$ cat config.mk
export PLATFORM = ihp-sg13g2
export DESIGN_NAME = accum_drain
export DESIGN_NICKNAME = d
export VERILOG_FILES = /design/src/rtl/accum_drain.sv
export SDC_FILE = /design/constraint.sdc
export NUM_CORES = 1
export LEC_CHECK = 0
export ABC_AREA = 1
export BUFFER_PORTS_ARGS = -buffer_cell sg13g2_buf_2
export CAP_MARGIN = 0
export CORE_MARGIN = 25
export CORE_UTILIZATION = 30
export CTS_BUF_LIST = sg13g2_buf_4 sg13g2_buf_8
export CTS_CLUSTER_DIAMETER = 50
export CTS_CLUSTER_SIZE = 4
export DETAILED_ROUTE_END_ITERATION = 12
export HOLD_SLACK_MARGIN = 0.06
export SYNTH_ARGS = -nofsm -noshare
export SYNTH_HDL_FRONTEND = slang
export SYNTH_SLANG_ARGS = --single-unit
$ cat constraint.sdc
create_clock -name clk -period 9.5 [get_ports clk]
set_clock_uncertainty 0.1 [all_clocks]
set_input_delay 0.95 -clock clk [delete_from_list [all_inputs] [get_ports clk]]
set_output_delay 0.95 -clock clk [all_outputs]
set_load 0.02 [all_outputs]
$ cat src/rtl/accum_drain.sv
// Drains accumulator rows, requantizes each partial-sum lane to activation width
// and streams the rows out over a valid/ready port, one read in flight per row.
module accum_drain #(
  parameter int SYS_COLS   = 2,
  parameter int P_BITWIDTH = 24,
  parameter int A_BITWIDTH = 8,
  parameter int ACC_DEPTH  = 16,
  localparam int AW = $clog2(ACC_DEPTH),
  localparam int NW = $clog2(ACC_DEPTH + 1),
  localparam int SW = $clog2(P_BITWIDTH)
) (
  input  logic                           clk,
  input  logic                           rst,
  input  logic                           start,
  input  logic [AW-1:0]                  base_addr,
  input  logic [NW-1:0]                  num_rows,
  input  logic [SW-1:0]                  shift,
  output logic                           busy,
  output logic                           done,
  output logic                           acc_rd_en,
  output logic [AW-1:0]                  acc_rd_addr,
  input  logic [SYS_COLS*P_BITWIDTH-1:0] acc_rd_data,
  output logic                           out_valid,
  input  logic                           out_ready,
  output logic [SYS_COLS*A_BITWIDTH-1:0] out_data,
  output logic                           out_last
);

  // Output handshake: a row transfers on any rising edge where out_valid and
  // out_ready are both high; out_data/out_last stay frozen while out_valid waits.

  typedef enum logic [1:0] {
    S_IDLE  = 2'd0,
    S_FETCH = 2'd1,
    S_LOAD  = 2'd2,
    S_SEND  = 2'd3
  } state_t;

  state_t state;
  state_t state_next;

  logic [AW-1:0]                  base_q;
  logic [NW-1:0]                  n_q;
  logic [NW-1:0]                  row_q;
  logic [SW-1:0]                  shift_q;
  logic                           last_q;
  logic                           done_q;
  logic [SYS_COLS*A_BITWIDTH-1:0] data_q;

  logic [NW-1:0]                  n_clamped;
  logic                           is_last;
  logic [AW:0]                    addr_sum;
  logic [AW-1:0]                  rd_addr;
  logic [SYS_COLS*A_BITWIDTH-1:0] requant_row;

  function automatic logic [A_BITWIDTH-1:0] requant(
    input logic [P_BITWIDTH-1:0] x,
    input logic [SW-1:0]         sh
  );
    logic signed [P_BITWIDTH:0] ext;
    logic signed [P_BITWIDTH:0] rnd;
    logic signed [P_BITWIDTH:0] sum;
    logic signed [P_BITWIDTH:0] r;
    logic [P_BITWIDTH-A_BITWIDTH+1:0] top;
    ext = {x[P_BITWIDTH-1], x};
    rnd = '0;
    if (sh != '0) rnd = (P_BITWIDTH+1)'(1) << (sh - SW'(1));
    sum = ext + rnd;
    r   = sum >>> sh;
    // r fits in A bits only if every bit above the output sign bit matches it
    top = r[P_BITWIDTH:A_BITWIDTH-1];
    if ((&top) || !(|top)) requant = r[A_BITWIDTH-1:0];
    else if (r[P_BITWIDTH]) requant = {1'b1, {(A_BITWIDTH-1){1'b0}}};
    else                    requant = {1'b0, {(A_BITWIDTH-1){1'b1}}};
  endfunction

  always_comb begin
    n_clamped = (num_rows > NW'(ACC_DEPTH)) ? NW'(ACC_DEPTH) : num_rows;
    is_last   = (row_q == n_q - NW'(1));
    addr_sum  = {1'b0, base_q} + (AW+1)'(row_q);
    if (addr_sum >= (AW+1)'(ACC_DEPTH)) rd_addr = AW'(addr_sum - (AW+1)'(ACC_DEPTH));
    else                                rd_addr = addr_sum[AW-1:0];
  end

  always_comb begin
    requant_row = '0;
    for (int i = 0; i < SYS_COLS; i++) begin
      requant_row[i*A_BITWIDTH +: A_BITWIDTH] =
        requant(acc_rd_data[i*P_BITWIDTH +: P_BITWIDTH], shift_q);
    end
  end

  always_ff @(posedge clk) begin
    if (rst) state <= S_IDLE;
    else     state <= state_next;
  end

  always_comb begin
    state_next = state;
    case (state)
      S_IDLE:  if (start && (n_clamped != '0)) state_next = S_FETCH;
      S_FETCH: state_next = S_LOAD;
      S_LOAD:  state_next = S_SEND;
      S_SEND:  if (out_ready) state_next = is_last ? S_IDLE : S_FETCH;
      default: state_next = S_IDLE;
    endcase
  end

  always_ff @(posedge clk) begin
    if (rst) begin
      base_q  <= '0;
      n_q     <= '0;
      row_q   <= '0;
      shift_q <= '0;
      last_q  <= 1'b0;
      done_q  <= 1'b0;
      data_q  <= '0;
    end else begin
      done_q <= 1'b0;
      case (state)
        S_IDLE: begin
          if (start) begin
            base_q  <= base_addr;
            n_q     <= n_clamped;
            shift_q <= shift;
            row_q   <= '0;
            if (n_clamped == '0) done_q <= 1'b1;
          end
        end
        S_LOAD: begin
          data_q <= requant_row;
          last_q <= is_last;
        end
        S_SEND: begin
          if (out_ready) begin
            row_q <= row_q + NW'(1);
            if (is_last) done_q <= 1'b1;
          end
        end
        default: ;
      endcase
    end
  end

  assign busy        = (state != S_IDLE);
  assign done        = done_q;
  assign acc_rd_en   = (state == S_FETCH);
  assign acc_rd_addr = acc_rd_en ? rd_addr : '0;
  assign out_valid   = (state == S_SEND);
  assign out_last    = out_valid & last_q;
  assign out_data    = data_q;

endmodule
==> flow_summary.yaml, run 1 <==
run_status:
  outcome: "completed"
yosys:
  avgSynthCellArea_um2: 9.631
  syn-instance-count: 1298
  synth_area_leaders: "nand2_1, dfrbpq_1, nor2_1"
  yosysSeqAreaShare_pct: 15.28
  synth.most_common_cell: "nand2_1"
  syn-cell-area_mm2: 0.01250
  synth_common_cells: "nand2_1, nor2_1, nand3_1, inv_1, a21oi_1"
  yosys.area.top_type: "nand2_1"
  synth_flop_cell: "dfrbpq_1"
  yosysTopAreaCellShare_pct: 15.85
  yosysWarnings: 1
  ys_ff_latch: 39
  synth_cell_type_count: 34
floorplanning:
  start_util_pct: 30.66
  core-area_mm2: 0.04077
  taps: 0
  num_io_pins: 91
  die_area_mm2: 0.06458
  rows: 53
  die_x_um: 254.1
  fp.dieH_um: 254.1
pwr:
  seqPwrFrac_pct: 35.7
  clock_power_share_pct: 16.6
  power_uw: 694.4
  pwr-share-comb_pct: 47.7
  p_leak_nw: 1712
  p_switching_uw: 265.3
  p_per_area_mw_per_mm2: 50.21
  internal_power_uw: 427.5
  irDropWorstVdd_v: 0.002165
  switching_share_pct: 38.20
sta:
  final-setup-viol-count: 0
  min_period_ns: 4.547
  rsz0062_at_grt: "no"
  post-route-period-util_pct: 47.86
  hold_viol_final: 0
  relSlewSlack_pct: 83.11
  worstMarginPinSlew_ns: 0.4235
  finalSetupTns_ns: 0
  maxSlewViolCount: 0
  max_freq_mhz: 219.9
  drv_fanout: 0
worst_setup_path:
  slowest_delay_ns: 0.27
  critPathLaunchType: "flip-flop"
  cpLargestDelayFamily: "simple AND/OR/NAND/NOR gates"
  worstPathRequired_ns: 9.45
  crit_top_cell: "nand2_2"
  cp_slowest_cell: "dfrbpq_1"
  path_buf_inv: 2
  path_max_fanout: 8
  critPathKind: "reg2reg"
  cp.arrival_ns: 4.50
  end_kind: "flip-flop"
clock_tree:
  cts_resized: 0
  cts_buffer_depth: 2
  htreeDepth: 3
  tritoncts: "built"
  cts_sinks: 39
  postCtsHoldBufs: 0
  ctsRootBufferMaster: "buf_8"
  insertion_delay_ns: 0.17
  post-cts-setup-buffer-count: 0
  cts_buffers: 9
  clk_pin_slew_worst_paths_ns: 0.03
placed_design:
  place_congestion: 0.5374
  place_hpwl_um: 27180
  dpl_cell_area_mm2: 0.01361
  portBuffers: 90
global_routing:
  grt_pass1_vias: 8225
  antenna_found_initial: 0
  grt_max_degree: 9
  overflow: 0
  grt_pass1_wl_um: 49490
  grt.total_usage_pct: 6.305
detailed_routing:
  via_count: 8303
  viasPerCell: 5.726
  post-route-drc-count: 0
  metal4_length_um: 1199
  wl_per_cell_um: 21.38
  drtAntennaViolNets: 0
  drtPass1Iterations: 4
  drtIter0Drc: 389
  wl_metal2_um: 14620
  wl_metal3_um: 15160
  routed_wl_um: 31000
finish:
  fillers: 2898
  layout-drive-gt1-share_pct: 12.07
  stdcell_area_mm2: 0.01383
  areaGrowthSynthToFinish_pct: 10.64
  antenna_cells: 0
  nNetsFinal: 1517
job:
  maxCapViolCount: 0
worst_hold_path:
  hold_path_class: "reg2reg"
state kept, by name, summed over array words and instances (netlist names):
| name | cells |
|---|---|
| done | 1 |
| last_q | 1 |
| shift_q | 5 |
| row_q | 5 |
| state | 2 |
| base_q | 4 |
| out_data | 16 |
| n_q | 5 |
kinds of logic (layout without fill, tap and decap cells):
kind of cell | count (synthesis) | in the layout | synth area share [%]
other | 1 | 39 | 0.05806
DFF | 39 | 39 | 15.28
buffers and inverters | 196 | 310 | 10.22
AOI/OAI and AO/OA | 213 | 213 | 16.11
xor gates and xnor gates | 35 | 35 | 4.064
muxes | 9 | 9 | 1.306
and+or+nand+nor | 805 | 805 | 52.96
layer usage:
metal	share of wire, %	vias to the layer above	track usage (%)
Metal2	47	3657	14.31
Metal4	3.9	4	0.1201
Metal5	0.039	-	0
Metal1	-	4440	-
Metal3	49	202	11.08
worst min-delay path: stages (launching register included):
cell and delay, ns:
dfrbpq_1 0.18, inv_1 0.05, a21oi_1 0.06
area by class of cell:
class	count	area, um2	share of cell area [%]
clock inverter	1	5.443	0.03935
tie	39	283.0	2.046
multi-input combinational	1062	9306	67.28
inverter	139	782.0	5.654
clock buffer	9	212.3	1.535
sequential	39	1911	13.81
timing repair buffer	161	1332	9.629
through the flow:
step           hold WS, ns  std cells  utilization [%]  setup WS, ns
2_1_floorplan       0.1906       1336                -         5.688
3_3_place_gp        0.2072       1440            33.39         5.071
3_5_place_dp        0.2161       1440            33.39         5.015
4_1_cts             0.2243       1450            33.92         5.007
5_1_grt             0.2403       1450            33.92         4.424
6_report            0.2187       1450            33.92         4.953
power by group through the flow:
stage               combinational [mW]  sequential, mW  clock [mW]
global route                     0.369           0.249       0.125
global placement                 0.325           0.250           0
floorplan                        0.239           0.250           0
CTS                              0.327           0.248       0.118
finish                           0.331           0.248       0.115
detailed placement               0.326           0.250           0
cells in the final DEF, fill, tap and decap left out, drive strengths merged:
master and count:
nor2b 69, and2 13, mux2 9, nor4 3, inv 140, a21o 10
or2 1, nor2 199, buf 170, nor3 12, nand2 334, a221oi 4
nand4 4, dfrbpq 39, xor2 13, xnor2 22, o21ai 72, nand2b 29
nand3b 4, a22oi 10, a21oi 117, and3 1, nand3 136, tiehi 39
worst paths after layout:
path                                 from                       end  slack (ns)  cells after the start
hold reg to reg     row_q[4]$_SDFFE_PP0P_     row_q[4]$_SDFFE_PP0P_        0.22                      2
setup / recovery  shift_q[1]$_SDFFE_PP0P_  out_data[1]$_SDFFE_PP0P_        4.95                     44
hold / removal      row_q[4]$_SDFFE_PP0P_     row_q[4]$_SDFFE_PP0P_        0.22                      2
setup reg to reg  shift_q[1]$_SDFFE_PP0P_  out_data[1]$_SDFFE_PP0P_        4.95                     44
No activity file was read; power rests on OpenSTA's default activity.
==> run 2, diff against run 1 <==
==> constraint.sdc (replaced) <==
create_clock -name clk -period 4.62 [get_ports clk]
set_clock_uncertainty 0.1 [all_clocks]
set_input_delay 0.462 -clock clk [delete_from_list [all_inputs] [get_ports clk]]
set_output_delay 0.462 -clock clk [all_outputs]
set_load 0.02 [all_outputs]
==> flow_summary.yaml, run 2 (same netlist as run 1, synthesis figures left out) <==
global_routing:
  grt_pass1_wl_um: 50000
  overflow: 0
  grt.total_usage_pct: 6.380
  antenna_found_initial: 0
  grt_max_degree: 9
  grt_pass1_vias: 8190
run_status:
  outcome: "completed"
worst_hold_path:
  whs_path_depth: 2
  holdPathEnd: "n_q[4]$_SDFFE_PP0P_"
  holdCritStartpoint: "n_q[4]$_SDFFE_PP0P_"
  hold_path_class: "reg2reg"
sta:
  min_period_ns: 4.129
  final-setup-viol-count: 0
  hold_viol_final: 0
  max_freq_mhz: 242.2
  maxSlewViolCount: 0
  rsz0062_at_grt: "no"
  finalSetupTns_ns: 0
  relSlewSlack_pct: 80.23
  post-route-period-util_pct: 89.37
  drv_fanout: 0
  worstMarginPinSlew_ns: 0.4958
job:
  maxCapViolCount: 0
worst_setup_path:
  reg2reg_from: "shift_q[1]$_SDFFE_PP0P_"
  critPathLaunchType: "flip-flop"
  reg2reg_depth: 44
  end_kind: "flip-flop"
  critPathLaunch: "shift_q[1]$_SDFFE_PP0P_"
  critPathKind: "reg2reg"
  slowest_delay_ns: 0.23
  crit_top_cell: "nand2_2"
  cp.arrival_ns: 4.08
  cp_slowest_cell: "dfrbpq_1"
  reg2reg_to: "out_data[14]$_SDFFE_PP0P_"
  worstPathRequired_ns: 4.57
  path_max_fanout: 7
  reg2reg_slack_ns: 0.49
detailed_routing:
  drtPass1Iterations: 4
  drtIter0Drc: 521
  metal4_length_um: 1197
  drtAntennaViolNets: 0
  wl_per_cell_um: 21.59
  wl_metal3_um: 15120
  routed_wl_um: 31440
  post-route-drc-count: 0
  wl_metal2_um: 15100
  highest_layer: "Metal5"
  viasPerCell: 5.782
  via_count: 8418
finish:
  layout_common_cells: "nand2_1, nor2_1, nand3_1, inv_1, a21oi_1"
  stdcell_area_mm2: 0.01389
  final_core_util_pct: 34.08
  antenna_cells: 0
  nNetsFinal: 1523
  layout-drive-gt1-share_pct: 12.50
  areaGrowthSynthToFinish_pct: 11.15
  final_common_cell: "nand2_1"
  largest_reg_flops: 16
floorplanning:
  rows: 53
  die_area_mm2: 0.06458
  core-area_mm2: 0.04077
  num_io_pins: 91
  start_util_pct: 30.66
  die_x_um: 254.1
  fp.dieH_um: 254.1
  taps: 0
pwr:
  seqPwrFrac_pct: 35.5
  switching_share_pct: 38.36
  p_switching_uw: 549.5
  irDropWorstVdd_v: 0.002994
  pwr-share-comb_pct: 48.0
  p_per_area_mw_per_mm2: 103.1
  internal_power_uw: 881.3
  clock_power_share_pct: 16.5
  p_leak_nw: 1705
  power_mw: 1.432
clock_tree:
  htreeDepth: 3
  cts_sinks: 39
  insertion_delay_ns: 0.17
  cts_buffer_depth: 2
  ctsRootBufferMaster: "buf_8"
  tritoncts: "built"
  cts_buffers: 9
  clk_pin_slew_worst_paths_ns: 0.03
  postCtsHoldBufs: 0
placed_design:
  place_congestion: 0.5401
  portBuffers: 90
  dpl_cell_area_mm2: 0.01363
  place_hpwl_um: 27510
-- run 2: how the worst max path moves through the flow --
stage / endpoint / cells past startpoint
after global placement: out_data[14]$_SDFFE_PP0P_ / 43
final: out_data[14]$_SDFFE_PP0P_ / 44
after global routing: out_data[3]$_SDFFE_PP0P_ / 43
after detailed placement: out_data[14]$_SDFFE_PP0P_ / 43
after CTS: out_data[14]$_SDFFE_PP0P_ / 43
after floorplan: out_data[10]$_SDFFE_PP0P_ / 47
-- run 2: routing by layer --
metal | vias to the layer above | GRT usage, %
Metal1 | 4444 | -
Metal2 | 3758 | 14.88
Metal3 | 214 | 11.00
Metal4 | 2 | 0
Metal5 | - | 0
-- run 2: power groups by stage --
stage          sequential, mW  clock, mW  combinational (mW)
3_5_place_dp            0.512          0               0.672
5_1_grt                 0.512      0.255               0.766
6_report                0.509      0.236               0.687
4_1_cts                 0.509      0.241               0.674
2_1_floorplan           0.514          0               0.491
3_3_place_gp            0.512          0               0.668
-- run 2: through the flow --
stage               hold slack [ns]  setup WS (ns)  instances
floorplan                    0.1906          1.068       1336
global placement             0.2053         0.4107       1442
detailed placement           0.2209         0.3481       1442
CTS                          0.2290         0.3343       1452
global route                 0.2533       0.004888       1456
finish                       0.2217         0.4910       1456
-- run 2: cell type report --
type | count | area [um2]
repair buffers | 167 | 1375
fillers | 2886 | 26880
multi-input cells | 1062 | 9321
clock inverters | 1 | 5.443
flip-flops and latches | 39 | 1911
clock buffers | 9 | 212.3
tie cells | 39 | 283.0
inverters | 139 | 787.5
-- run 2: critical path: cells and delay by family (launching register included) --
family | cells | cell delay, ns
flops | 1 | 0.23
xor+xnor | 1 | 0.18
simple gates | 42 | 3.45
buf+inv | 1 | 0.10
-- run 2: what timing repair did --
action,in CTS,in global routing
gates resized for setup,0,7
setup buffers,0,4
endpoints found under the setup margin,0,14
==> run 3, diff against run 2 <==
--- a/config.mk
+++ b/config.mk
@@ -15,6 +15,7 @@
 export CTS_CLUSTER_SIZE = 4
 export DETAILED_ROUTE_END_ITERATION = 12
 export HOLD_SLACK_MARGIN = 0.06
+export REMOVE_ABC_BUFFERS = 1
 export SYNTH_ARGS = -nofsm -noshare
 export SYNTH_HDL_FRONTEND = slang
 export SYNTH_SLANG_ARGS = --single-unit
==> flow_summary.yaml, run 3 (same netlist as run 1, synthesis figures left out) <==
pwr:
  irDropWorstVdd_v: 0.002739
  power_mw: 1.440
  p_leak_nw: 1672
  p_per_area_mw_per_mm2: 101.3
placed_design:
  place_hpwl_um: 27010
  place_congestion: 0.5386
  place_inst: 1443
  portBuffers: 90
  dpl_cell_area_mm2: 0.01364
finish:
  stdcell_area_mm2: 0.01421
  nNetsFinal: 1559
  finalNonFillerCells: 1492
  final_common_cell: "nand2_1"
  areaGrowthSynthToFinish_pct: 13.66
  layout-drive-gt1-share_pct: 12.80
  layout_common_cells: "nand2_1, nor2_1, nand3_1, inv_1, a21oi_1"
  antenna_cells: 0
  largest_reg_flops: 16
worst_setup_path:
  cpLargestDelayFamily: "buffers and inverters"
  slowest_delay_ns: 0.23
  worstPathRequired_ns: 4.58
  reg2reg_to: "out_data[5]$_SDFFE_PP0P_"
  critPathLaunchType: "flip-flop"
  reg2reg_depth: 51
  cp.arrival_ns: 4.26
  critPathKind: "reg2reg"
  end_kind: "flip-flop"
  reg2reg_from: "shift_q[1]$_SDFFE_PP0P_"
  path_max_fanout: 7
  crit_top_cell: "buf_1"
  reg2reg_slack_ns: 0.31
  path_buf_inv: 30
  cp_slowest_cell: "dfrbpq_1"
worst_hold_path:
  holdPathEnd: "n_q[4]$_SDFFE_PP0P_"
  hold_path_class: "reg2reg"
  whs_path_depth: 2
  holdCritStartpoint: "n_q[4]$_SDFFE_PP0P_"
sta:
  drv_fanout: 0
  final-setup-viol-count: 0
  post-route-period-util_pct: 93.25
  worstMarginPinSlew_ns: 0.4162
  finalSetupTns_ns: 0
  rsz0062_at_grt: "yes"
  min_period_ns: 4.308
  hold_viol_final: 0
  relSlewSlack_pct: 83.40
  maxSlewViolCount: 0
  max_freq_mhz: 232.1
global_routing:
  antenna_found_initial: 0
  grt_max_degree: 9
  grt.total_usage_pct: 6.281
  grt_pass1_vias: 8212
  grt_pass1_wl_um: 49150
  overflow: 0
floorplanning:
  taps: 0
  die_area_mm2: 0.06458
  core-area_mm2: 0.04077
  die_x_um: 254.1
  start_util_pct: 30.66
  fp.dieH_um: 254.1
  num_io_pins: 91
  rows: 53
detailed_routing:
  drtIter0Drc: 466
  via_count: 8540
  wl_per_cell_um: 21.46
  drtPass1Iterations: 5
  post-route-drc-count: 0
  drtAntennaViolNets: 0
  routed_wl_um: 32020
  viasPerCell: 5.724
run_status:
  outcome: "completed"
clock_tree:
  htreeDepth: 3
  clk_pin_slew_worst_paths_ns: 0.03
  tritoncts: "built"
  ctsRootBufferMaster: "buf_8"
  cts_sinks: 39
  postCtsHoldBufs: 0
  cts_buffer_depth: 2
  insertion_delay_ns: 0.17
  cts_buffers: 9
job:
  maxCapViolCount: 0
==> run 3: cell types whose count changed in the layout (fill, tap and decap cells not counted), moves of 2 or more <==
cell,previous run,this run
buf_1,77,110
buf_2,90,92
nand2_1,273,270
nand2_2,61,64
==> run 3: cell type report <==
type / count / area (um2)
Clock inverter: 1 / 5.443
Tie cell: 39 / 283.0
Multi-Input combinational cell: 1062 / 9353
Inverter: 139 / 785.6
Sequential cell: 39 / 1912
Clock buffer: 9 / 212.3
Fill cell: 2952 / 26560
Timing Repair Buffer: 203 / 1657
==> run 3: worst max path at each step <==
| stage | from | to | slack, ns | cells past startpoint |
|---|---|---|---|---|
| floorplan | shift_q[0]$_SDFFE_PP0P_ | out_data[10]$_SDFFE_PP0P_ | -0.19 | 43 |
| global placement | shift_q[0]$_SDFFE_PP0P_ | out_data[8]$_SDFFE_PP0P_ | 0.26 | 46 |
| detailed placement | shift_q[0]$_SDFFE_PP0P_ | out_data[8]$_SDFFE_PP0P_ | 0.18 | 45 |
| CTS | shift_q[0]$_SDFFE_PP0P_ | out_data[8]$_SDFFE_PP0P_ | 0.17 | 45 |
| global route | shift_q[4]$_SDFFE_PP0P_ | out_data[8]$_SDFFE_PP0P_ | -0.10 | 44 |
| finish | shift_q[1]$_SDFFE_PP0P_ | out_data[5]$_SDFFE_PP0P_ | 0.31 | 51 |
==> run 3: what timing repair did <==
item	4_1_cts	5_1_grt
gates resized for setup	0	18
setup endpoints to repair	0	14
setup buffers	0	39
==> run 3: layer usage <==
metal / routed length (um) / GRT usage, % / share of wire (%) / up-vias
Metal1: - / - / - / 4515
Metal2: 16540 / 15.60 / 52 / 3767
Metal3: 13930 / 10.04 / 43 / 256
Metal4: 1522 / 0.05338 / 4.8 / 2
Metal5: 28 / 0 / 0.087 / -
==> run 3: worst min-delay path, delay by kind of cell, from the launching register on <==
kind | cells | cell delay, ns
simple gates | 2 | 0.11
flops | 1 | 0.18
==> run 3: power by group <==
| group | internal, mW | switching [mW] | total, mW |
|---|---|---|---|
| Combinational | 0.250 | 0.441 | 0.691 |
| Sequential | 0.495 | 0.0140 | 0.509 |
| Clock | 0.144 | 0.0950 | 0.240 |
==> run 3: per-stage QoR <==
stage	utilization (%)	worst slack, ns	hold slack [ns]
after global routing	34.85	-0.1004	0.2455
final	34.85	0.3118	0.2227
after CTS	33.98	0.1742	0.2269
after detailed placement	33.44	0.1774	0.2196
after floorplan	-	-0.1856	0.1904
after global placement	33.44	0.2617	0.2078
